This run uses the ASAP7 PDK with modified .lib files. The gates' delay, capacitance and power values were changed, so the results differ from those of the original ASAP7. The other PDK files (.lef, .gds, wire RC) are unchanged.

<file path="config.mk">
export PLATFORM = asap7
export DESIGN_NAME = ddr_cmd_pipeline_bridge_flat
export DESIGN_NICKNAME = d
export VERILOG_FILES = /design/src/rtl/ddr_cmd_pipeline_bridge_if.sv /design/src/rtl/ddr_cmd_pipeline_bridge.sv /design/src/flat_wrapper.sv
export SDC_FILE = /design/constraint.sdc
export NUM_CORES = 1
export LEC_CHECK = 0
export ABC_AREA = 1
export BUFFER_PORTS_ARGS = -buffer_cell BUFx2_ASAP7_75t_R
export CAP_MARGIN = 30
export CORE_ASPECT_RATIO = 1.75
export CORE_MARGIN = 1.5
export CORE_UTILIZATION = 56
export CORNER = WC
export CTS_BUF_LIST = BUFx4_ASAP7_75t_R BUFx8_ASAP7_75t_R
export CTS_CLUSTER_DIAMETER = 30
export CTS_CLUSTER_SIZE = 28
export DETAILED_ROUTE_END_ITERATION = 7
export GPL_ROUTABILITY_DRIVEN = 1
export HOLD_SLACK_MARGIN = 15.0
export PLACE_DENSITY = 0.83
export SLEW_MARGIN = 40
export SYNTH_ARGS = -nofsm -noshare
export SYNTH_HDL_FRONTEND = slang
export SYNTH_SLANG_ARGS = --single-unit
export WC_NLDM_LIB_FILES = /design/modified/asap7sc7p5t_AO_RVT_SS_nldm_211120.lib /design/modified/asap7sc7p5t_INVBUF_RVT_SS_nldm_220122.lib /design/modified/asap7sc7p5t_OA_RVT_SS_nldm_211120.lib /design/modified/asap7sc7p5t_SIMPLE_RVT_SS_nldm_211120.lib /design/modified/asap7sc7p5t_SEQ_RVT_SS_nldm_220123.lib
</file>
<file path="constraint.sdc">
# times in ps, capacitances in fF
create_clock -name clk -period 530 [get_ports clk]
set_input_delay 53 -clock clk [delete_from_list [all_inputs] [get_ports clk]]
set_output_delay 53 -clock clk [all_outputs]
set_load 0.5 [all_outputs]
</file>
<file path="src/rtl/ddr_cmd_pipeline_bridge_if.sv">
// Avalon-MM command/response bundle used on both sides of ddr_cmd_pipeline_bridge.
// The master modport drives commands; the slave modport drives waitrequest and read responses.
interface ddr_cmd_pipeline_bridge_if #(
  parameter int ADDR_W = 27,
  parameter int DATA_W = 32
);
  logic [ADDR_W-1:0]   address;
  logic [DATA_W/8-1:0] byteenable;
  logic                read;
  logic                write;
  logic [DATA_W-1:0]   writedata;
  logic                waitrequest;
  logic [DATA_W-1:0]   readdata;
  logic                readdatavalid;
  logic                endofpacket;

  modport master (
    output address, byteenable, read, write, writedata,
    input  waitrequest, readdata, readdatavalid, endofpacket
  );

  modport slave (
    input  address, byteenable, read, write, writedata,
    output waitrequest, readdata, readdatavalid, endofpacket
  );
endinterface

</file>
<file path="src/rtl/ddr_cmd_pipeline_bridge.sv">
// Avalon-MM pipeline stage toward the DDR controller: 2-entry command skid buffer, read credit
// throttle and in-order read return. DDR_CMD_PIPELINE_BRIDGE_RSP_REG_EN registers the response path.
module ddr_cmd_pipeline_bridge #(
  parameter int ADDR_W      = 27,
  parameter int DATA_W      = 32,
  parameter int MAX_PENDING = 8,
  parameter int CNT_W       = 4
) (
  input  logic                    clk,
  input  logic                    reset,
  ddr_cmd_pipeline_bridge_if.slave  s,
  ddr_cmd_pipeline_bridge_if.master m,
  output logic [CNT_W-1:0]        pending_count
);

  localparam int               BE_W    = DATA_W / 8;
  localparam logic [CNT_W-1:0] MAX_CNT = CNT_W'(MAX_PENDING);

  typedef enum logic [1:0] {
    OCC_EMPTY,
    OCC_ONE,
    OCC_TWO
  } occ_t;

  typedef struct packed {
    logic              rd;
    logic [ADDR_W-1:0] addr;
    logic [BE_W-1:0]   be;
    logic [DATA_W-1:0] wd;
  } cmd_t;

  occ_t             occ_p0, occ_n;
  cmd_t             main_p0, skid_p0, cmd_in;
  logic             wait_p0, wait_n;
  logic [CNT_W-1:0] cnt_p0, cnt_n;
  logic             main_vld;
  logic             accept, accept_rd, issue, main_free;
  logic             load_new, load_skid, promote;

  // Outstanding-read counter step, clamped to [0, MAX_PENDING].
  function automatic logic [CNT_W-1:0] sat_count(input logic [CNT_W-1:0] cnt,
                                                 input logic inc, input logic dec);
    logic [CNT_W-1:0] res;
    res = cnt;
    if (inc && !dec) begin
      res = (cnt >= MAX_CNT) ? MAX_CNT : cnt + 1'b1;
    end else if (dec && !inc) begin
      res = (cnt == '0) ? '0 : cnt - 1'b1;
    end
    return res;
  endfunction

  function automatic logic credit_stall(input logic [CNT_W-1:0] cnt);
    return cnt >= MAX_CNT;
  endfunction

  always_comb begin
    cmd_in      = '0;
    cmd_in.rd   = s.read;
    cmd_in.addr = s.address;
    cmd_in.be   = s.byteenable;
    cmd_in.wd   = s.writedata;
  end

  // Handshake decode: read wins when read and write are both asserted.
  always_comb begin
    main_vld  = (occ_p0 != OCC_EMPTY);
    accept    = (s.read | s.write) & ~wait_p0;
    accept_rd = accept & s.read;
    issue     = main_vld & ~m.waitrequest;
    main_free = ~main_vld | issue;
    load_new  = accept & main_free;
    load_skid = accept & ~main_free;
    promote   = (occ_p0 == OCC_TWO) & issue;
  end

  always_comb begin
    occ_n = occ_p0;
    case (occ_p0)
      OCC_EMPTY: if (accept) occ_n = OCC_ONE;
      OCC_ONE: begin
        if (accept && !issue)      occ_n = OCC_TWO;
        else if (!accept && issue) occ_n = OCC_EMPTY;
      end
      OCC_TWO:   if (issue) occ_n = OCC_ONE;
      default:   occ_n = OCC_EMPTY;
    endcase
    cnt_n  = sat_count(cnt_p0, accept_rd, m.readdatavalid);
    // pending_count already includes buffered reads, so only the counter gates credit.
    wait_n = (occ_n == OCC_TWO) | credit_stall(cnt_n);
  end

  // ---- stage p0: command buffer and control state ----
  always_ff @(posedge clk) begin
    if (reset) begin
      occ_p0  <= OCC_EMPTY;
      wait_p0 <= 1'b0;
      cnt_p0  <= '0;
      main_p0 <= '0;
    end else begin
      occ_p0  <= occ_n;
      wait_p0 <= wait_n;
      cnt_p0  <= cnt_n;
      if (promote) begin
        main_p0 <= skid_p0;
      end else if (load_new) begin
        main_p0 <= cmd_in;
      end
    end
  end

  always_ff @(posedge clk) begin
    if (load_skid) begin
      skid_p0 <= cmd_in;
    end
  end

  assign m.address     = main_p0.addr;
  assign m.byteenable  = main_p0.be;
  assign m.writedata   = main_p0.wd;
  assign m.read        = main_vld & main_p0.rd;
  assign m.write       = main_vld & ~main_p0.rd;
  assign s.waitrequest = wait_p0;
  assign pending_count = cnt_p0;

`ifdef DDR_CMD_PIPELINE_BRIDGE_RSP_REG_EN
  logic [DATA_W-1:0] rsp_data_p0;
  logic              rsp_vld_p0;
  logic              rsp_eop_p0;

  // ---- stage p0: registered read response ----
  always_ff @(posedge clk) begin
    if (reset) begin
      rsp_vld_p0  <= 1'b0;
      rsp_eop_p0  <= 1'b0;
      rsp_data_p0 <= '0;
    end else begin
      rsp_vld_p0  <= m.readdatavalid;
      rsp_eop_p0  <= m.endofpacket;
      rsp_data_p0 <= m.readdata;
    end
  end

  assign s.readdata      = rsp_data_p0;
  assign s.readdatavalid = rsp_vld_p0;
  assign s.endofpacket   = rsp_eop_p0;
`else
  assign s.readdata      = m.readdata;
  assign s.readdatavalid = m.readdatavalid;
  assign s.endofpacket   = m.endofpacket;
`endif

  // A full buffer always presents a stall, so nothing can be accepted into it.
  a_no_accept_when_full: assert property (@(posedge clk) disable iff (reset)
    !(accept && occ_p0 == OCC_TWO));
  a_count_bounded: assert property (@(posedge clk) disable iff (reset)
    cnt_p0 <= MAX_CNT);

endmodule

</file>
<file path="src/flat_wrapper.sv">
// flat-port wrapper written by rule: the top's interface ports become plain ports
module ddr_cmd_pipeline_bridge_flat 
#(
  parameter int ADDR_W      = 27,
  parameter int DATA_W      = 32,
  parameter int MAX_PENDING = 8,
  parameter int CNT_W       = 4
)
  (clk, reset, pending_count, s_address, s_byteenable, s_read, s_write, s_writedata, s_waitrequest, s_readdata, s_readdatavalid, s_endofpacket, m_address, m_byteenable, m_read, m_write, m_writedata, m_waitrequest, m_readdata, m_readdatavalid, m_endofpacket);
  ddr_cmd_pipeline_bridge_if #(.ADDR_W(ADDR_W), .DATA_W(DATA_W)) s_i ();
  ddr_cmd_pipeline_bridge_if #(.ADDR_W(ADDR_W), .DATA_W(DATA_W)) m_i ();
  input  logic clk;
  input  logic reset;
  output logic [CNT_W-1:0] pending_count;
  input wire logic [$bits(s_i.address)-1:0] s_address;
  input wire logic [$bits(s_i.byteenable)-1:0] s_byteenable;
  input wire logic [$bits(s_i.read)-1:0] s_read;
  input wire logic [$bits(s_i.write)-1:0] s_write;
  input wire logic [$bits(s_i.writedata)-1:0] s_writedata;
  output wire logic [$bits(s_i.waitrequest)-1:0] s_waitrequest;
  output wire logic [$bits(s_i.readdata)-1:0] s_readdata;
  output wire logic [$bits(s_i.readdatavalid)-1:0] s_readdatavalid;
  output wire logic [$bits(s_i.endofpacket)-1:0] s_endofpacket;
  output wire logic [$bits(m_i.address)-1:0] m_address;
  output wire logic [$bits(m_i.byteenable)-1:0] m_byteenable;
  output wire logic [$bits(m_i.read)-1:0] m_read;
  output wire logic [$bits(m_i.write)-1:0] m_write;
  output wire logic [$bits(m_i.writedata)-1:0] m_writedata;
  input wire logic [$bits(m_i.waitrequest)-1:0] m_waitrequest;
  input wire logic [$bits(m_i.readdata)-1:0] m_readdata;
  input wire logic [$bits(m_i.readdatavalid)-1:0] m_readdatavalid;
  input wire logic [$bits(m_i.endofpacket)-1:0] m_endofpacket;
  assign s_i.address = s_address;
  assign s_i.byteenable = s_byteenable;
  assign s_i.read = s_read;
  assign s_i.write = s_write;
  assign s_i.writedata = s_writedata;
  assign s_waitrequest = s_i.waitrequest;
  assign s_readdata = s_i.readdata;
  assign s_readdatavalid = s_i.readdatavalid;
  assign s_endofpacket = s_i.endofpacket;
  assign m_address = m_i.address;
  assign m_byteenable = m_i.byteenable;
  assign m_read = m_i.read;
  assign m_write = m_i.write;
  assign m_writedata = m_i.writedata;
  assign m_i.waitrequest = m_waitrequest;
  assign m_i.readdata = m_readdata;
  assign m_i.readdatavalid = m_readdatavalid;
  assign m_i.endofpacket = m_endofpacket;
  ddr_cmd_pipeline_bridge #(.ADDR_W(ADDR_W), .DATA_W(DATA_W), .MAX_PENDING(MAX_PENDING), .CNT_W(CNT_W)) u_core (.clk(clk), .reset(reset), .s(s_i), .m(m_i), .pending_count(pending_count));
endmodule
</file>
<file path="asap7_excerpts/config.mk">
# From asap7/config.mk (excerpt)
# The design's config.mk overrides what is set with ?=.
export DONT_USE_CELLS          = *x1p*_ASAP7* *xp*_ASAP7*
export DONT_USE_CELLS          += SDF* ICG*
export IO_PLACER_H             ?= M4
export IO_PLACER_V             ?= M5
export PLACE_DENSITY ?= 0.60
export MIN_ROUTING_LAYER       ?= M2
export MIN_CLK_ROUTING_LAYER   ?= M4
export MAX_ROUTING_LAYER       ?= M7
</file>
<file path="asap7_excerpts/tech.lef">
# From asap7/lef/asap7_tech_1x_201209.lef (excerpt)
LAYER M1
  TYPE ROUTING ;
  DIRECTION VERTICAL ;
  PITCH 0.036 ;
  WIDTH 0.018 ;
END M1
LAYER M2
  TYPE ROUTING ;
  DIRECTION HORIZONTAL ;
  WIDTH 0.018 ;
  PITCH 0.045 0.036 ;
END M2
LAYER M3
  TYPE ROUTING ;
  DIRECTION VERTICAL ;
  PITCH 0.036 ;
  WIDTH 0.018 ;
END M3
LAYER M4
  TYPE ROUTING ;
  DIRECTION HORIZONTAL ;
  PITCH 0.048 ;
  WIDTH 0.024 ;
END M4
LAYER M5
  TYPE ROUTING ;
  DIRECTION VERTICAL ;
  PITCH 0.048 ;
  WIDTH 0.024 ;
END M5
LAYER M6
  TYPE ROUTING ;
  DIRECTION HORIZONTAL ;
  PITCH 0.064 ;
  WIDTH 0.032 ;
END M6
LAYER M7
  TYPE ROUTING ;
  DIRECTION VERTICAL ;
  PITCH 0.064 ;
  WIDTH 0.032 ;
  TYPE ROUTING ;
  DIRECTION VERTICAL ;
END M7
# From asap7/lef/asap7sc7p5t_28_R_1x_220121a.lef (excerpt)
SITE asap7sc7p5t
  CLASS CORE ;
  SIZE 0.054 BY 0.270 ;
END asap7sc7p5t
</file>
<file path="asap7_excerpts/setRC.tcl">
# From asap7/setRC.tcl (excerpt)
# kohm/um and fF/um, for estimates until the routed wires are extracted.
set_layer_rc -layer M2 -resistance 4.62311E-02 -capacitance 1.84542E-01
set_layer_rc -layer M3 -resistance 3.63251E-02 -capacitance 1.53955E-01
set_layer_rc -layer M4 -resistance 2.03083E-02 -capacitance 1.89434E-01
set_layer_rc -layer M5 -resistance 1.93005E-02 -capacitance 1.71593E-01
set_layer_rc -layer M6 -resistance 1.18619E-02 -capacitance 1.76146E-01
set_layer_rc -layer M7 -resistance 1.25311E-02 -capacitance 1.47030E-01
set_wire_rc -signal -resistance 3.23151E-02 -capacitance 1.73323E-01
set_wire_rc -clock -resistance 5.13971E-02 -capacitance 1.44549E-01
</file>
<file path="asap7_excerpts/modified/cells.lib">
/* modified .lib: these are not the original PDK's values */
/* Excerpt of the modified library that the flow read. Cells: for some kinds of gate, the type with
   the most total area after synthesis of run 1. It also covers part of the worst setup path after
   layout of run 1. Delay tables are given for some arcs of that path, cut to the rows and columns
   near its slews and loads. The other tables are samples, cut to their first index points. All
   files have the units and conditions of the first. Other cells, attributes and tables are omitted.
   */
/* /design/modified/asap7sc7p5t_AO_RVT_SS_nldm_211120.lib (modified) */
library (asap7sc7p5t_AO_RVT_SS_nldm_211120) {
  delay_model : table_lookup;
  capacitive_load_unit (1,ff);
  leakage_power_unit : "1pW";
  time_unit : "1ps";
  voltage_unit : "1V";
  nom_voltage : 0.63;
  lu_table_template (delay_template_7x7_x1) {
    variable_1 : input_net_transition;
    variable_2 : total_output_net_capacitance;
  }
  power_lut_template (power_template_7x7_x1) {
    variable_1 : input_transition_time;
    variable_2 : total_output_net_capacitance;
  }
  cell (AO21x1_ASAP7_75t_R) {
    area : 0.08748;
    leakage_power () {
      value : 1691.3;
    }
    pin (Y) {
      direction : output;
      function : "(A1 * A2) + (B)";
      timing () {
        related_pin : "A1";
        timing_sense : positive_unate;
        timing_type : combinational;
        cell_rise (delay_template_7x7_x1) {
          index_1 ("5, 10, 20");
          index_2 ("0.72, 1.44");
          values ( \
            "25.7569, 31.2378", \
            "27.075, 32.5591", \
            "29.6243, 35.0726" \
          );
        }
      }
      internal_power () {
        related_pin : "B";
        when : "(!A1 * !A2)";
        rise_power (power_template_7x7_x1) {
          index_1 ("5, 10, 20");
          index_2 ("0.72, 1.44, 2.88");
          values ( \
            "0.0842187, 0.0869815, 0.0890929", \
            "0.0817792, 0.0846489, 0.0869598", \
            "0.0772939, 0.079833, 0.082708" \
          );
        }
      }
    }
    pin (A1) {
      direction : input;
      capacitance : 0.571102;
      rise_capacitance : 0.571102;
      fall_capacitance : 0.562837;
    }
    pin (A2) {
      direction : input;
      capacitance : 0.58636;
      rise_capacitance : 0.586096;
      fall_capacitance : 0.58636;
    }
    pin (B) {
      direction : input;
      capacitance : 0.587347;
      rise_capacitance : 0.583129;
      fall_capacitance : 0.587347;
    }
  }
}
/* /design/modified/asap7sc7p5t_INVBUF_RVT_SS_nldm_220122.lib (modified) */
library (asap7sc7p5t_INVBUF_RVT_SS_nldm_211120) {
  lu_table_template (delay_template_7x7_x1) {
    variable_1 : input_net_transition;
    variable_2 : total_output_net_capacitance;
  }
  cell (BUFx10_ASAP7_75t_R) {
    area : 0.20412;
    pin (Y) {
      direction : output;
      function : "A";
      timing () {
        related_pin : "A";
        timing_sense : positive_unate;
        timing_type : combinational;
        cell_fall (delay_template_7x7_x1) {
          index_1 ("40, 80");
          index_2 ("11.52, 23.04");
          values ( \
            "39.2211, 45.0396", \
            "49.4433, 55.3081" \
          );
        }
      }
    }
    pin (A) {
      direction : input;
      capacitance : 1.51681;
      rise_capacitance : 1.51681;
      fall_capacitance : 1.51651;
    }
  }
  cell (BUFx2_ASAP7_75t_R) {
    area : 0.0729;
    leakage_power () {
      value : 1753.89;
    }
    pin (Y) {
      direction : output;
      function : "A";
      timing () {
        related_pin : "A";
        timing_sense : positive_unate;
        timing_type : combinational;
        cell_rise (delay_template_7x7_x1) {
          index_1 ("20, 40");
          index_2 ("1.44, 2.88, 5.76");
          values ( \
            "23.6186, 27.7846, 35.4235", \
            "28.9946, 33.1768, 40.8228" \
          );
        }
      }
    }
    pin (A) {
      direction : input;
      capacitance : 0.683775;
      rise_capacitance : 0.683775;
      fall_capacitance : 0.683606;
    }
  }
  cell (BUFx4f_ASAP7_75t_R) {
    area : 0.11664;
    pin (Y) {
      direction : output;
      function : "A";
      timing () {
        related_pin : "A";
        timing_sense : positive_unate;
        timing_type : combinational;
        cell_fall (delay_template_7x7_x1) {
          index_1 ("20, 40, 80");
          index_2 ("11.52, 23.04");
          values ( \
            "34.6211, 46.0424", \
            "40.1343, 51.4269", \
            "48.8555, 60.3744" \
          );
        }
      }
    }
    pin (A) {
      direction : input;
      capacitance : 1.28063;
      rise_capacitance : 1.28063;
      fall_capacitance : 1.27955;
    }
  }
  cell (BUFx6f_ASAP7_75t_R) {
    area : 0.1458;
    pin (Y) {
      direction : output;
      function : "A";
      timing () {
        related_pin : "A";
        timing_sense : positive_unate;
        timing_type : combinational;
        cell_rise (delay_template_7x7_x1) {
          index_1 ("10, 20, 40, 80");
          index_2 ("23.04, 46.08");
          values ( \
            "36.0896, 55.8084", \
            "38.8784, 58.6219", \
            "44.1336, 63.8572", \
            "51.7366, 71.5012" \
          );
        }
      }
    }
    pin (A) {
      direction : input;
      capacitance : 1.51097;
      rise_capacitance : 1.51097;
      fall_capacitance : 1.50933;
    }
  }
  cell (INVx1_ASAP7_75t_R) {
    area : 0.04374;
    leakage_power () {
      value : 657.657;
    }
    pin (Y) {
      direction : output;
      function : "!A";
    }
    pin (A) {
      direction : input;
      capacitance : 0.688732;
      rise_capacitance : 0.688732;
      fall_capacitance : 0.687953;
    }
  }
  cell (INVx4_ASAP7_75t_R) {
    area : 0.08748;
    pin (Y) {
      direction : output;
      function : "!A";
      timing () {
        related_pin : "A";
        timing_sense : negative_unate;
        timing_type : combinational;
        cell_rise (delay_template_7x7_x1) {
          index_1 ("20, 40");
          index_2 ("2.88, 5.76");
          values ( \
            "18.7224, 25.1328", \
            "24.7866, 33.6155" \
          );
        }
      }
    }
    pin (A) {
      direction : input;
      capacitance : 2.58342;
      rise_capacitance : 2.58342;
      fall_capacitance : 2.58115;
    }
  }
}
/* /design/modified/asap7sc7p5t_OA_RVT_SS_nldm_211120.lib (modified) */
library (asap7sc7p5t_OA_RVT_SS_nldm_211120) {
  lu_table_template (delay_template_7x7_x1) {
    variable_1 : input_net_transition;
    variable_2 : total_output_net_capacitance;
  }
  cell (OA21x2_ASAP7_75t_R) {
    area : 0.10206;
    pin (Y) {
      direction : output;
      function : "(A1 * B) + (A2 * B)";
      timing () {
        related_pin : "A1";
        timing_sense : positive_unate;
        timing_type : combinational;
        cell_rise (delay_template_7x7_x1) {
          index_1 ("20, 40, 80, 160");
          index_2 ("1.44, 2.88, 5.76");
          values ( \
            "43.6241, 50.7944, 63.3656", \
            "51.7354, 58.8805, 71.3556", \
            "64.6224, 71.9062, 84.5799", \
            "82.5689, 90.191, 102.908" \
          );
        }
      }
    }
    pin (A1) {
      direction : input;
      capacitance : 0.533525;
      rise_capacitance : 0.528664;
      fall_capacitance : 0.533525;
    }
    pin (A2) {
      direction : input;
      capacitance : 0.564641;
      rise_capacitance : 0.564641;
      fall_capacitance : 0.563831;
    }
    pin (B) {
      direction : input;
      capacitance : 0.552872;
      rise_capacitance : 0.552872;
      fall_capacitance : 0.546569;
    }
  }
  cell (OAI21x1_ASAP7_75t_R) {
    area : 0.11664;
    leakage_power () {
      value : 2844.72;
    }
    pin (Y) {
      direction : output;
      function : "(!A1 * !A2) + (!B)";
    }
    pin (A1) {
      direction : input;
      capacitance : 1.06937;
      rise_capacitance : 1.06937;
      fall_capacitance : 1.05922;
    }
    pin (A2) {
      direction : input;
      capacitance : 0.909342;
      rise_capacitance : 0.909342;
      fall_capacitance : 0.907399;
    }
    pin (B) {
      direction : input;
      capacitance : 1.21426;
      rise_capacitance : 1.21331;
      fall_capacitance : 1.21426;
    }
  }
}
/* /design/modified/asap7sc7p5t_SIMPLE_RVT_SS_nldm_211120.lib (modified) */
library (asap7sc7p5t_SIMPLE_RVT_SS_nldm_211120) {
  lu_table_template (delay_template_7x7_x1) {
    variable_1 : input_net_transition;
    variable_2 : total_output_net_capacitance;
  }
  power_lut_template (power_template_7x7_x1) {
    variable_1 : input_transition_time;
    variable_2 : total_output_net_capacitance;
  }
  cell (AND2x2_ASAP7_75t_R) {
    area : 0.08748;
    leakage_power () {
      value : 2168.12;
    }
    pin (Y) {
      direction : output;
      function : "(A * B)";
      timing () {
        related_pin : "A";
        timing_sense : positive_unate;
        timing_type : combinational;
        cell_rise (delay_template_7x7_x1) {
          index_1 ("5, 10");
          index_2 ("1.44, 2.88, 5.76");
          values ( \
            "35.9811, 43.1957, 55.9029", \
            "37.7943, 45.0054, 57.7214" \
          );
        }
      }
    }
    pin (A) {
      direction : input;
      capacitance : 0.438546;
      rise_capacitance : 0.438546;
      fall_capacitance : 0.428411;
    }
    pin (B) {
      direction : input;
      capacitance : 0.48058;
      rise_capacitance : 0.48009;
      fall_capacitance : 0.48058;
    }
  }
  cell (NAND2x1_ASAP7_75t_R) {
    area : 0.08748;
    leakage_power () {
      value : 1407.46;
    }
    pin (Y) {
      direction : output;
      function : "(!A) + (!B)";
      timing () {
        related_pin : "A";
        timing_sense : negative_unate;
        timing_type : combinational;
        cell_rise (delay_template_7x7_x1) {
          index_1 ("5, 10");
          index_2 ("0.72, 1.44");
          values ( \
            "19.1722, 25.2514", \
            "21.2781, 27.4095" \
          );
        }
      }
    }
    pin (A) {
      direction : input;
      capacitance : 1.17462;
      rise_capacitance : 1.17462;
      fall_capacitance : 1.13337;
    }
    pin (B) {
      direction : input;
      capacitance : 1.17404;
      rise_capacitance : 1.17393;
      fall_capacitance : 1.17404;
    }
  }
  cell (NOR2x1_ASAP7_75t_R) {
    area : 0.08748;
    leakage_power () {
      value : 1109.07;
    }
    pin (Y) {
      direction : output;
      function : "(!A * !B)";
      timing () {
        related_pin : "A";
        timing_sense : negative_unate;
        timing_type : combinational;
        cell_rise (delay_template_7x7_x1) {
          index_1 ("5, 10, 20");
          index_2 ("0.72, 1.44");
          values ( \
            "11.1558, 14.8758", \
            "12.4614, 16.2091", \
            "14.7218, 18.4974" \
          );
        }
      }
      internal_power () {
        related_pin : "B";
        rise_power (power_template_7x7_x1) {
          index_1 ("5, 10, 20");
          index_2 ("0.72, 1.44, 2.88");
          values ( \
            "0.205922, 0.208919, 0.210565", \
            "0.200401, 0.203996, 0.207003", \
            "0.195947, 0.198872, 0.203361" \
          );
        }
      }
    }
    pin (A) {
      direction : input;
      capacitance : 1.17526;
      rise_capacitance : 1.14136;
      fall_capacitance : 1.17526;
    }
    pin (B) {
      direction : input;
      capacitance : 1.19457;
      rise_capacitance : 1.19457;
      fall_capacitance : 1.19241;
    }
  }
  cell (OR4x1_ASAP7_75t_R) {
    area : 0.10206;
    leakage_power () {
      value : 1198.22;
    }
    pin (Y) {
      direction : output;
      function : "(A) + (B) + (C) + (D)";
      timing () {
        related_pin : "A";
        timing_sense : positive_unate;
        timing_type : combinational;
        cell_rise (delay_template_7x7_x1) {
          index_1 ("5, 10, 20");
          index_2 ("0.72, 1.44");
          values ( \
            "15.8532, 19.8663", \
            "17.3943, 21.4081", \
            "20.3021, 24.3242" \
          );
        }
      }
    }
    pin (A) {
      direction : input;
      capacitance : 0.542908;
      rise_capacitance : 0.542908;
      fall_capacitance : 0.540147;
    }
    pin (B) {
      direction : input;
      capacitance : 0.499682;
      rise_capacitance : 0.493411;
      fall_capacitance : 0.499682;
    }
    pin (C) {
      direction : input;
      capacitance : 0.495736;
      rise_capacitance : 0.487988;
      fall_capacitance : 0.495736;
    }
    pin (D) {
      direction : input;
      capacitance : 0.514447;
      rise_capacitance : 0.504985;
      fall_capacitance : 0.514447;
    }
  }
  cell (XOR2x2_ASAP7_75t_R) {
    area : 0.16038;
    leakage_power () {
      value : 3949.84;
    }
    pin (Y) {
      direction : output;
      function : "(A * !B) + (!A * B)";
      timing () {
        related_pin : "A";
        timing_sense : positive_unate;
        timing_type : combinational;
        when : "!B";
        cell_rise (delay_template_7x7_x1) {
          index_1 ("5, 10");
          index_2 ("1.44, 2.88, 5.76");
          values ( \
            "28.833, 34.1623, 43.3447", \
            "30.1043, 35.4223, 44.5982" \
          );
        }
      }
    }
    pin (A) {
      direction : input;
      capacitance : 0.89809;
      rise_capacitance : 0.830517;
      fall_capacitance : 0.89809;
    }
    pin (B) {
      direction : input;
      capacitance : 0.955225;
      rise_capacitance : 0.955225;
      fall_capacitance : 0.946741;
    }
  }
}
/* /design/modified/asap7sc7p5t_SEQ_RVT_SS_nldm_220123.lib (modified) */
library (asap7sc7p5t_SEQ_RVT_SS_nldm_220123) {
  lu_table_template (delay_template_7x7) {
    variable_1 : input_net_transition;
    variable_2 : total_output_net_capacitance;
  }
  power_lut_template (passive_power_template_7x1) {
    variable_1 : input_transition_time;
  }
  cell (DFFHQNx1_ASAP7_75t_R) {
    area : 0.2916;
    leakage_power () {
      value : 3651.96;
    }
    pin (QN) {
      direction : output;
      function : "IQN";
    }
    pin (CLK) {
      direction : input;
      capacitance : 0.46897;
      rise_capacitance : 0.468895;
      fall_capacitance : 0.46897;
      internal_power () {
        when : "(!D * !QN)";
        fall_power (passive_power_template_7x1) {
          index_1 ("5, 10");
          values ( \
            "0.455815, 0.453691" \
          );
        }
      }
    }
    pin (D) {
      direction : input;
      capacitance : 0.550962;
      rise_capacitance : 0.550962;
      fall_capacitance : 0.54459;
    }
    ff (IQN,IQNN) {
      clocked_on : "CLK";
      next_state : "!D";
    }
  }
  cell (DFFHQNx3_ASAP7_75t_R) {
    area : 0.32076;
    pin (QN) {
      direction : output;
      function : "IQN";
      timing () {
        related_pin : "CLK";
        timing_sense : non_unate;
        timing_type : rising_edge;
        cell_fall (delay_template_7x7) {
          index_1 ("20, 40");
          index_2 ("2.88, 5.76");
          values ( \
            "118.118, 130.942", \
            "125.277, 138.088" \
          );
        }
      }
    }
    pin (CLK) {
      direction : input;
      capacitance : 0.469848;
      rise_capacitance : 0.469848;
      fall_capacitance : 0.469196;
    }
    pin (D) {
      direction : input;
      capacitance : 0.551292;
      rise_capacitance : 0.551292;
      fall_capacitance : 0.544892;
    }
    ff (IQN,IQNN) {
      clocked_on : "CLK";
      next_state : "!D";
    }
  }
}
</file>
(results with the modified .lib)
; Word level (Yosys, flattened, before mapping)
; Index checks and enable logic that the tools add are counted.
[word_totals]
reg_bits = 135
in_bits = 102
output_inout_bits = 104
wordCells = 57
[op_classes]
addsub = 2
magnitude_cmp = 2
eq_ne = 3
n_mux = 11
n_bitwise = 16
n_reduce_logical = 12
[ops]
columns = operator, n
row1 = 64-bit two-way mux, 2
row2 = 4-bit two-way mux, 4
row3 = 1-bit bitwise AND, 8
row4 = 4-bit greater-or-equal comparator (second input constant), 2
row5 = 2-bit two-way mux, 4
row6 = 2-bit case mux with 3 select lines, 1
row7 = 1-bit inverter, 5
row8 = 4-bit by 1-bit adder with 4-bit output (second input constant), 1
row9 = 2-bit equality test (second input constant), 2
row10 = 1-bit logical AND, 4
row11 = 1-bit logical NOT, 4
row12 = 4-bit logical NOT, 1
row13 = 2-bit nonzero test, 2
row14 = 4-bit by 1-bit subtractor with 4-bit output (second input constant), 1
row15 = 1-bit OR, 3
row16 = 2-bit by 1-bit equality test with 1-bit output (second input constant), 1
row17 = 2-bit logical NOT, 1

; Logic depth before layout (Yosys ltp)
; Gate-level depths: netlist of run 1.
[logic_depth]
depth_word = 9
depth_mapped = 7

; Worst setup path after synthesis of run 1
; Ideal clock, no wire load.
[synth_timing]
path_kind = register -> register
startpoint = register u_core.occ_p0[0]
endpoint = register u_core.main_p0, in the netlist u_core.m.address[0]
setup_ps = 30.8
arrival_ps = 361.8
path_slack_ps = 137.5
stages_incl_launch_ff = 8
path_buffers = 1
path_cell_list = DFFHQNx1 -> INVx1 -> OR3x1 -> OAI21x1 -> INVx3 -> BUFx6f -> NOR2x1 -> NOR2x1
[synth_between]
elab_chain_cells = 5
word_cells_on_any_way = 9
[synth_lines]
columns = element, line_no
row1 = start: declaration, ddr_cmd_pipeline_bridge.sv:32  ; occ_t occ_p0, occ_n;
row2 = start signal: assignment, ddr_cmd_pipeline_bridge.sv:101  ; occ_p0 <= occ_n;
row3 = 2-bit nonzero test, ddr_cmd_pipeline_bridge.sv:67  ; main_vld = (occ_p0 != OCC_EMPTY);
row4 = 1-bit bitwise AND or 1-bit inverter (tied branches), "ddr_cmd_pipeline_bridge.sv:70, ddr_cmd_pipeline_bridge.sv:71"
row5 = 1-bit OR, ddr_cmd_pipeline_bridge.sv:71  ; main_free = ~main_vld | issue;
row6 = 1-bit bitwise AND, ddr_cmd_pipeline_bridge.sv:72  ; load_new = accept & main_free;
row7 = 2-bit nonzero test (no line), --
row8 = end signal: assignment, ddr_cmd_pipeline_bridge.sv:105  ; main_p0 <= skid_p0;
row9 = end signal: assignment, ddr_cmd_pipeline_bridge.sv:107  ; main_p0 <= cmd_in;
row10 = end: declaration, ddr_cmd_pipeline_bridge.sv:33  ; cmd_t main_p0, skid_p0, cmd_in;
; Several ways; a longest one is shown, not always the timed one.
; A chain may end at the register's enable or synchronous reset.

; Worst setup path after layout of run 1
[layout_timing]
startpoint = register u_core.occ_p0[1]
endpoint = output port m_read
[layout_between]
elab_chain_cells = 2
[layout_lines]
columns = element, line_no
row1 = 2-bit nonzero test, ddr_cmd_pipeline_bridge.sv:67
row2 = 1-bit bitwise AND, ddr_cmd_pipeline_bridge.sv:121  ; assign m.read = main_vld & main_p0.rd;
row3 = end: declaration, flat_wrapper.sv:26  ; output wire logic [$bits(m_i.read)-1:0] m_read;
; Every way passes these cells.

; The excerpt's cells in the synthesized netlist of run 1
[synth_cells_by_type]
columns = cell, n, total_area_um2
row1 = DFFHQNx1, 135, 39.366
row2 = NOR2x1, 210, 18.371
row3 = AO21x1, 131, 11.460
row4 = BUFx2, 147, 10.716
row5 = OAI21x1, 70, 8.165
row6 = OR4x1, 64, 6.532
row7 = INVx1, 138, 6.036
row8 = NAND2x1, 68, 5.949
row9 = BUFx6f, 14, 2.041
row10 = XOR2x2, 2, 0.321
row11 = OA21x2, 3, 0.306
row12 = BUFx4f, 1, 0.117
row13 = AND2x2, 1, 0.087
row14 = types not in the excerpt (10), 20, 2.420
row15 = all cells, 1004, 111.887

; Cell delays on the worst setup path of the routed design of run 1
; Loads are pin plus wire capacitance. Wire resistance can move a delay away from a plain table lookup.
[layout_launch]
path_kind = register -> output
launch_clk_at_ps = 96.7
[layout_path_arcs]
columns = cell, arc, edges, wire_delay_in_ps, input_slew_ps, load_fF, cell_delay_ps, out_arrival_ps
row1 = DFFHQNx3, CLK to QN, rise to fall, 0.0, 21.2, 3.21, 120.0, 216.7
row2 = BUFx4f, A to Y, fall to fall, 0.3, 55.1, 17.14, 46.0, 263.0
row3 = BUFx10, A to Y, fall to fall, 1.0, 44.8, 19.22, 43.2, 307.1
row4 = INVx4, A to Y, fall to rise, 0.6, 27.4, 2.31, 19.5, 327.2
row5 = BUFx6f, A to Y, rise to rise, 0.2, 21.0, 28.45, 40.9, 368.2
row6 = OA21x2, A1 to Y, rise to rise, 4.5, 64.3, 0.73, 56.0, 428.7
row7 = BUFx2, A to Y, rise to rise, 0.0, 24.4, 0.81, 23.0, 451.7
[layout_path_end]
arrival_ps = 451.8
required_ps = 477.0
path_slack_ps = 25.2

(results with the modified .lib)
==> results.yml, run 1 <==
logic_synthesis:
  synth_nets: 1106
  yosys.area.top_type: "DFFHQNx1"
  synth_top_area_share_pct: 35.2
  ys_seq_area_share_pct: 35.2
  synth_area_um2: 112
  netlist_instances: 1004
  ys_types: 23
  postSynthAreaPerCell_um2: 0.111
  yosysWarnings: 1
  synth-seq-cells: 135
  synth.area.top_cells: "DFFHQNx1, NOR2x1, AO21x1"
routing:
  m3WireLength_mm: 1.24
  drt_iter0_drc: 128
  antenna_left: 0
  vias: 8193
  drtPass1Iterations: 3
  wl_per_cell_um: 1.81
  drcViolationCount: 0
  wl_m4_um: 181
  viasPerCell: 6.32
  wl_m2_um: 799
  drt-total-wl_mm: 2.34
worst_setup_path:
  rrSetupSlack_ps: 58
  critPathCaptureType: "primary output"
  cp_max_fo: 36
  worstSetupPathType: "reg -> out"
  startpoint_type: "flip-flop"
  reg2reg_from: "u_core.s.waitrequest"
  cp.arrival_ps: 452
  crit_required_ps: 477
  worstReg2RegEnd: "u_core.m.writedata[13]"
  r2r.worst_path.cells: 6
floorplanning:
  ios: 206
  coreArea_um2: 195
  die_h_um: 21.7
  row_count: 68
  initial_core_util_pct: 57.3
  die_area_um2: 297
  die_w_um: 13.7
placed_design:
  dpl_cell_area_um2: 115
  place.gp.congestion: 0.542
  place_ws_ps: 51.2
  hpwl_mm: 1.54
  port_buffers: 139
  dp.cells: 1137
clock_network:
  htreeDepth: 4
  cts_setup_buffers: 0
  cts_buffers: 17
  cts_sinks: 135
  cts.reportedPaths.clkPinSlew_ps: 21
  cts_tree: "built"
  ctsRootBufferMaster: "BUFx4"
  cts_buffer_depth: 2
  clk_latency_ps: 98
flow_run:
  maxCapViolCount: 0
global_route:
  grt_overflow: 0
  grt.total_usage_pct: 9.58
  grt_max_degree: 105
  grt_first_pass_wirelength_mm: 3.81
  grt_pass1_vias: 8002
power:
  ir_drop_mv: 3.52
  p_leak_nw: 1450
  power.density_mw_per_mm2: 5850
sta:
  finalSetupTns_ps: 0
  layout_min_cycle_time_ps: 505
  finalHoldViolations: 0
  fin_crit_sh_pct: 95.2
  setup_viol: 0
  fin_ws_ps: 25.2
  fin_skew_ps: 6.75
  relSlewSlack_pct: 39.4
  rsz0062_at_grt: "no"
  worst_slew_pin_slew_ps: 194
  drv_slew: 0
  fmax_mhz: 1980
final_layout:
  fin_area_um2: 129
  mostFrequentLayoutCells: "BUFx2, NOR2x1, INVx1"
  final_common_cell: "BUFx2"
  antenna_cells_inserted: 0
  final_nets: 1250
  stdcell_count: 1296
  area_delta_synth_final_pct: 15.2
  drive_above_1_share_pct: 28.8
min_path:
  hold_start: "reset"
  min_path_cells: 4
  holdCritPathClass: "in -> reg"
  min_to: "u_core.pending_count[0]"
run_status:
  status: "finished, final reports clean"
area by class of cell:
type | count | area (µm²)
fillers | 1009 | 66.4
multi-input cells | 564 | 53.1
flip-flops and latches | 135 | 39.4
repair buffers | 289 | 21.9
inverters | 141 | 6.42
well taps | 136 | 3.97
clock buffers | 19 | 3.25
clock inverters | 12 | 0.919
kinds of logic (layout without fill, tap and decap cells):
group,count (synthesis),in the layout,share of synthesized area (%)
AND/OR/NAND/NOR,349,349,28.4
flip-flops,135,135,35.2
XOR/XNOR,2,2,0.287
AO/OA/AOI/OAI,213,213,18.8
buffers and inverters,305,461,17.4
registers in the layout, indices dropped and copies added, names as in the netlist:
name and count:
u_core.s.waitrequest 1, u_core.skid_p0 64, u_core.m.byteenable 4, u_core.pending_count 4, u_core.occ_p0 2, u_core.m.address 27, u_core.m.writedata 32, u_core.main_p0 1
metrics by stage:
| stage | util, % | hold WS [ps] | total power, mW |
|---|---|---|---|
| finish | 66.0 | 21.7 | 0.755 |
| floorplan | - | 44.4 | 0.559 |
| global route | 66.0 | 18.1 | 0.780 |
| CTS | 66.0 | 16.7 | 0.758 |
| global placement | 58.8 | 88.9 | 0.578 |
| detailed placement | 59.0 | 89.0 | 0.582 |
cells in the mapped netlist (all sizes together):
library cell,count
OR4,64
NAND2,68
AOI21,8
AO21,131
AND2,1
OR3,2
NAND3,1
OAI21,70
DFFHQN,135
NOR2,211
OAI22,1
XOR2,2
NOR3,2
INV,141
OA21,3
BUF,164
worst max-delay path, cell delays in order (launching register included):
cell and delay (ps):
DFFHQNx3 120, BUFx4f 46, BUFx10 43, INVx4 19
BUFx6f 41, OA21x2 56, BUFx2 23
worst max path at each step:
stage / endpoint / slack [ps] / startpoint / cells after the start
4_1_cts: m_write / 3 / u_core.occ_p0[1] / 6
5_1_grt: m_write / 5 / u_core.occ_p0[1] / 6
2_1_floorplan: u_core.m.address[0] / 137 / u_core.occ_p0[0] / 7
6_report: m_read / 25 / u_core.occ_p0[1] / 6
3_5_place_dp: m_write / 51 / u_core.occ_p0[1] / 6
3_3_place_gp: m_read / 36 / u_core.occ_p0[1] / 5
where the power goes:
part / switching, mW / internal [mW]
clock: 0.102 / 0.0669
combinational: 0.124 / 0.0946
sequential: 0.0348 / 0.331
per-layer routing:
layer	global-route usage [%]	vias up	share of wire, %
M5	3.90	6	5.1
M3	21.4	446	53
M1	-	3352	-
M4	2.64	175	7.7
M7	0	-	0
M2	18.2	4214	34
M6	0.0624	0	0
what timing repair did:
| item | CTS | global route |
|---|---|---|
| cloned | 0 | 0 |
| hold buffers | 128 | 0 |
| pin swaps | 0 | 0 |
| resized for setup | 4 | 2 |
| endpoints found under the setup margin | 2 | 2 |
| hold endpoints to repair | 68 | 0 |
No activity file was read; power rests on OpenSTA's default activity.
==> run 2: changes to the inputs <==
--- a/config.mk
+++ b/config.mk
@@ -10,7 +10,7 @@
 export CAP_MARGIN = 30
 export CORE_ASPECT_RATIO = 1.75
 export CORE_MARGIN = 1.5
-export CORE_UTILIZATION = 56
+export CORE_UTILIZATION = 50
 export CORNER = WC
 export CTS_BUF_LIST = BUFx4_ASAP7_75t_R BUFx8_ASAP7_75t_R
 export CTS_CLUSTER_DIAMETER = 30
@@ -18,7 +18,7 @@
 export DETAILED_ROUTE_END_ITERATION = 7
 export GPL_ROUTABILITY_DRIVEN = 1
 export HOLD_SLACK_MARGIN = 15.0
-export PLACE_DENSITY = 0.83
+export PLACE_DENSITY = 0.76
 export SLEW_MARGIN = 40
 export SYNTH_ARGS = -nofsm -noshare
 export SYNTH_HDL_FRONTEND = slang
(results with the modified .lib)
==> run 2 against run 1 <==
Compared with the run above: worst setup slack improved by 18 ps; die area rose by 9.8%; critical endpoint unchanged; non-clock buffer count down 1; maximum frequency grew 3.7%; clock power about the same; wire length increased by 0.51%.
==> results.yml, run 2 (synthesized netlist as in run 1, its figures left out) <==
power:
  p_int_mw: 0.496
  p_leak_nw: 1450
  swShare_pct: 33.9
  pwr-share-seq_pct: 48.7
  power_mw: 0.752
  clkPwrFrac_pct: 22.2
  power.density_mw_per_mm2: 5820
  ir_drop_mv: 3.20
  switchingPower_mw: 0.255
  power_frac_comb_pct: 29.1
floorplanning:
  die_h_um: 22.8
  initial_core_util_pct: 51.0
  ios: 206
  die_w_um: 14.3
  coreArea_um2: 219
  die_area_um2: 326
  row_count: 72
clock_network:
  htreeDepth: 4
  cts_tree: "built"
  cts_setup_buffers: 0
  cts_buffers: 17
  clk_latency_ps: 99
  cts_buffer_depth: 2
  ctsRootBufferMaster: "BUFx4"
  cts.reportedPaths.clkPinSlew_ps: 20
  cts_sinks: 135
routing:
  vias: 8153
  wl_per_cell_um: 1.80
  antenna_left: 0
  wl_m4_um: 198
  m3WireLength_mm: 1.22
  drt_iter0_drc: 159
  drt-total-wl_mm: 2.35
  drtPass1Iterations: 2
  viasPerCell: 6.25
  wl_m2_um: 827
  drcViolationCount: 0
run_status:
  status: "finished, final reports clean"
sta:
  setup_viol: 0
  fin_crit_sh_pct: 91.9
  relSlewSlack_pct: 39.7
  drv_slew: 0
  finalHoldViolations: 0
  finalSetupTns_ps: 0
  rsz0062_at_grt: "no"
  fmax_mhz: 2050
  layout_min_cycle_time_ps: 487
  worst_slew_pin_slew_ps: 193
  fin_skew_ps: 6.78
final_layout:
  final_common_cell: "BUFx2"
  drive_above_1_share_pct: 28.7
  mostFrequentLayoutCells: "BUFx2, NOR2x1, INVx1"
  antenna_cells_inserted: 0
  fillers: 1163
  multi_input_area_um2: 53.1
  stdcell_count: 1304
  final_nets: 1249
  area_delta_synth_final_pct: 15.6
  regMostFlops: "u_core.skid_p0"
  layout.area.seq_um2: 39.4
  largest_reg_flops: 64
min_path:
  holdCritPathClass: "in -> reg"
  min_path_cells: 4
worst_setup_path:
  cp_max_fo: 34
  crit_required_ps: 477
  r2r.worst_path.cells: 6
  worstSetupPathType: "reg -> out"
  startpoint_type: "flip-flop"
  cp.arrival_ps: 434
  critPathCaptureType: "primary output"
global_route:
  grt_max_degree: 67
  grt_first_pass_wirelength_mm: 3.77
  grt_overflow: 0
  grt_pass1_vias: 8053
  grt.total_usage_pct: 8.91
placed_design:
  hpwl_mm: 1.55
  place.gp.congestion: 0.521
  dp.cells: 1143
  port_buffers: 139
flow_run:
  maxCapViolCount: 0
## run 2: cell types whose count changed in the layout (fill, tap and decap cells not counted), sizes merged
cell	change
BUF	+1
INV	-1
## run 2: critical path: stages, from the launching register on
cell and delay [ps]:
DFFHQNx3 131, INVx4 89, OA21x2 81, BUFx2 24
## run 2: worst paths after layout
check                          start                     to  slack [ps]
setup reg to reg    u_core.occ_p0[1]  u_core.m.writedata[0]          62
hold / removal       s_writedata[15]     u_core.skid_p0[15]          25
hold reg to reg   u_core.skid_p0[63]     u_core.skid_p0[63]          86
setup / recovery    u_core.occ_p0[1]                 m_read          43
## run 2: power by group through the flow
| stage | logic (mW) | registers (mW) | clock network, mW |
|---|---|---|---|
| floorplan | 0.189 | 0.369 | 0 |
| global placement | 0.207 | 0.372 | 0 |
| detailed placement | 0.209 | 0.373 | 0 |
| CTS | 0.221 | 0.366 | 0.169 |
| global route | 0.232 | 0.369 | 0.177 |
| finish | 0.219 | 0.366 | 0.167 |
## run 2: timing repair
item | in CTS | in global routing
hold endpoints to repair | 68 | 0
hold buffers | 129 | 0
resized for setup | 0 | 0
## run 2: metrics by stage
step	area, µm²	worst slack (ps)	util (%)	hold slack (ps)
2_1_floorplan	112	137	-	44.4
3_3_place_gp	115	67.2	52.6	85.0
3_5_place_dp	116	60.7	52.7	85.1
4_1_cts	129	40.5	59.0	20.0
5_1_grt	129	29.5	59.0	18.4
6_report	129	43.1	59.0	25.4
## run 2: cell type report
cell class	count	area share (%)
Clock buffer	21	2.78
Clock inverter	11	0.507
Tap cell	144	3.25
Timing Repair Buffer	288	17.0
Multi-Input combinational cell	564	41.0
Inverter	141	4.96
Sequential cell	135	30.5
## run 2: layer usage
layer / GRT usage (%) / part of all wire [%] / vias to the layer above
M1: - / - / 3351
M2: 16.6 / 35 / 4215
M3: 20.2 / 52 / 444
M4: 3.05 / 8.4 / 143
M5: 3.20 / 4.3 / 0
M6: 0 / 0 / 0
M7: 0 / 0 / -
==> run 3: changes to the inputs <==
--- a/config.mk
+++ b/config.mk
@@ -5,7 +5,6 @@
 export SDC_FILE = /design/constraint.sdc
 export NUM_CORES = 1
 export LEC_CHECK = 0
-export ABC_AREA = 1
 export BUFFER_PORTS_ARGS = -buffer_cell BUFx2_ASAP7_75t_R
 export CAP_MARGIN = 30
 export CORE_ASPECT_RATIO = 1.75
@@ -18,7 +17,7 @@
 export DETAILED_ROUTE_END_ITERATION = 7
 export GPL_ROUTABILITY_DRIVEN = 1
 export HOLD_SLACK_MARGIN = 15.0
-export PLACE_DENSITY = 0.76
+export PLACE_DENSITY = 0.77
 export SLEW_MARGIN = 40
 export SYNTH_ARGS = -nofsm -noshare
 export SYNTH_HDL_FRONTEND = slang
(results with the modified .lib)
==> run 3 against run 2 <==
Compared with the run above: register-to-register slack got worse by 41 ps; critical endpoint is now u_core.skid_p0[49]; non-clock buffer count fell by 2; maximum frequency fell by 4.2%; synthesized area fell by 7.0%; hold slack got worse by 5.7 ps; sequential cell count did not move; clock power rose by 2%.
==> results.yml, run 3 <==
logic_synthesis:
  ys_seq_area_share_pct: 37.8
  netlist_instances: 869
  yosys.area.top_type: "DFFHQNx1"
  synth.top_cells.by_count: "BUFx2, INVx1, DFFHQNx1"
  synth_nets: 971
  yosysMostFrequentCell: "BUFx2"
  synthArstFlopShare_pct: 0
  postSynthAreaPerCell_um2: 0.120
  ys_types: 28
  synth_top_area_share_pct: 37.8
  yosysWarnings: 1
  synth_flop_cell: "DFFHQNx1"
  synth_area_um2: 104
  synth.area.top_cells: "DFFHQNx1, BUFx2, AOI211x1"
  synth-seq-cells: 135
floorplanning:
  initial_core_util_pct: 50.7
  die_h_um: 22.1
  die_w_um: 13.9
  ios: 206
  die_area_um2: 307
  coreArea_um2: 205
  row_count: 70
final_layout:
  final_util_pct: 59.4
  final_common_cell: "BUFx2"
  final_nets: 1108
  regMostFlops: "u_core.skid_p0"
  antenna_cells_inserted: 0
  drive_above_1_share_pct: 39.4
  largest_reg_flops: 64
  area_delta_synth_final_pct: 17.2
  mostFrequentLayoutCells: "BUFx2, INVx1, DFFHQNx1"
  fillers: 1018
routing:
  drt_iter0_drc: 125
  viasPerCell: 6.51
  vias: 7540
  drt-total-wl_mm: 2.19
  wl_m2_um: 765
  antenna_left: 0
  m3WireLength_mm: 1.12
  wl_per_cell_um: 1.89
  drcViolationCount: 0
  drtPass1Iterations: 4
  wl_m4_um: 204
placed_design:
  place.gp.congestion: 0.508
  place_ws_ps: 83.8
  hpwl_mm: 1.42
  port_buffers: 139
clock_network:
  cts_sinks: 135
  cts_tree: "built"
  htreeDepth: 4
  cts.reportedPaths.clkPinSlew_ps: 21
  clk_latency_ps: 99
  ctsRootBufferMaster: "BUFx4"
  cts_buffers: 17
  cts_buffer_depth: 2
sta:
  worst_slew_pin_slew_ps: 205
  relSlewSlack_pct: 35.9
  rsz0062_at_grt: "no"
  finalHoldViolations: 0
  drv_slew: 0
  fin_ws_ps: 21.9
  fin_crit_sh_pct: 95.9
  finalSetupTns_ps: 0
  setup_viol: 0
  layout_min_cycle_time_ps: 508
  fmax_mhz: 1970
  fin_skew_ps: 7.18
  timing.hold.ws_ps: 19.7
global_route:
  grt_overflow: 0
  grt_max_degree: 85
  grt.total_usage_pct: 8.81
  grt_first_pass_wirelength_mm: 3.57
  grt_pass1_vias: 7508
min_path:
  holdCritPathClass: "in -> reg"
worst_setup_path:
  cp.arrival_ps: 595
  startpoint_type: "flip-flop"
  crit_required_ps: 617
  worstSetupPathType: "reg -> reg"
  cp_max_fo: 83
  critPathCaptureType: "flip-flop"
flow_run:
  maxCapViolCount: 0
run_status:
  status: "finished, final reports clean"
power:
  ir_drop_mv: 2.88
  p_leak_nw: 1440
  power.density_mw_per_mm2: 6120
==> run 3: cell types whose count changed after synthesis, sizes merged, moves of 62 or more <==
cell	previous run	this run
AND3	0	68
AO21	131	69
AOI211	0	65
NAND2	68	5
NOR2	211	66
OA21	3	65
OAI21	70	1
==> run 3: metal layers <==
| metal | GRT usage (%) | share of wire, % | up-vias |
|---|---|---|---|
| M1 | - | - | 3081 |
| M2 | 17.4 | 35 | 3902 |
| M3 | 18.9 | 51 | 423 |
| M4 | 3.28 | 9.3 | 130 |
| M5 | 3.16 | 4.7 | 4 |
| M6 | 0.0406 | 0 | 0 |
| M7 | 0 | 0 | - |
==> run 3: final cells by class <==
cell class | count | area [µm²] | share of cell area [%]
multi-input cells | 427 | 45.8 | 37.6
flip-flops and latches | 135 | 39.4 | 32.3
repair buffers | 286 | 22.1 | 18.2
inverters | 139 | 6.12 | 5.03
well taps | 140 | 4.08 | 3.35
clock buffers | 20 | 3.43 | 2.81
clock inverters | 12 | 0.889 | 0.730
==> run 3: cells by family (layout without fill, tap and decap cells) <==
| kind of cell | after synthesis | in the layout | synth area share, % |
|---|---|---|---|
| AND/OR/NAND/NOR | 213 | 213 | 19.0 |
| AO/OA/AOI/OAI | 211 | 211 | 24.6 |
| buffers and inverters | 307 | 457 | 18.1 |
| XOR/XNOR | 3 | 3 | 0.463 |
| flip-flops | 135 | 135 | 37.8 |
==> run 3: what timing repair did <==
item | CTS | global route
gates resized for setup | 0 | 0
setup buffers | 0 | 0
endpoints found under the hold margin | 63 | 0
hold buffers | 126 | 0
==> run 3: worst paths after layout <==
kind                                         start               endpoint  slack [ps]  cells past startpoint
worst min register to register  u_core.skid_p0[63]     u_core.skid_p0[63]          84                      1
worst max-delay path              u_core.occ_p0[0]     u_core.skid_p0[49]          22                      6
worst max register to register    u_core.occ_p0[0]     u_core.skid_p0[49]          22                      6
worst min-delay path                         reset  u_core.m.writedata[4]          20                      2
==> run 3: stage by stage <==
stage          area, µm²  std cells  total power [mW]
2_1_floorplan        104        869             0.547
3_3_place_gp         107        996             0.566
3_5_place_dp         108        998             0.569
4_1_cts              121       1156             0.747
5_1_grt              122       1159             0.772
6_report             122       1159             0.746
==> run 3: critical path: stages (launching register included) <==
cell	delay [ps]
DFFHQNx1	127
NAND2x2	57
AND3x1	96
BUFx24	46
BUFx24	30
NOR2x1	36
AO21x1	40
==> run 3: power by group <==
| group | internal (mW) | switching (mW) | total (mW) | leakage [nW] |
|---|---|---|---|---|
| clock network | 0.0698 | 0.101 | 0.171 | 72.0 |
| registers | 0.336 | 0.0413 | 0.378 | 461 |
| logic | 0.100 | 0.0953 | 0.197 | 904 |
| total | 0.506 | 0.238 | 0.746 | 1440 |
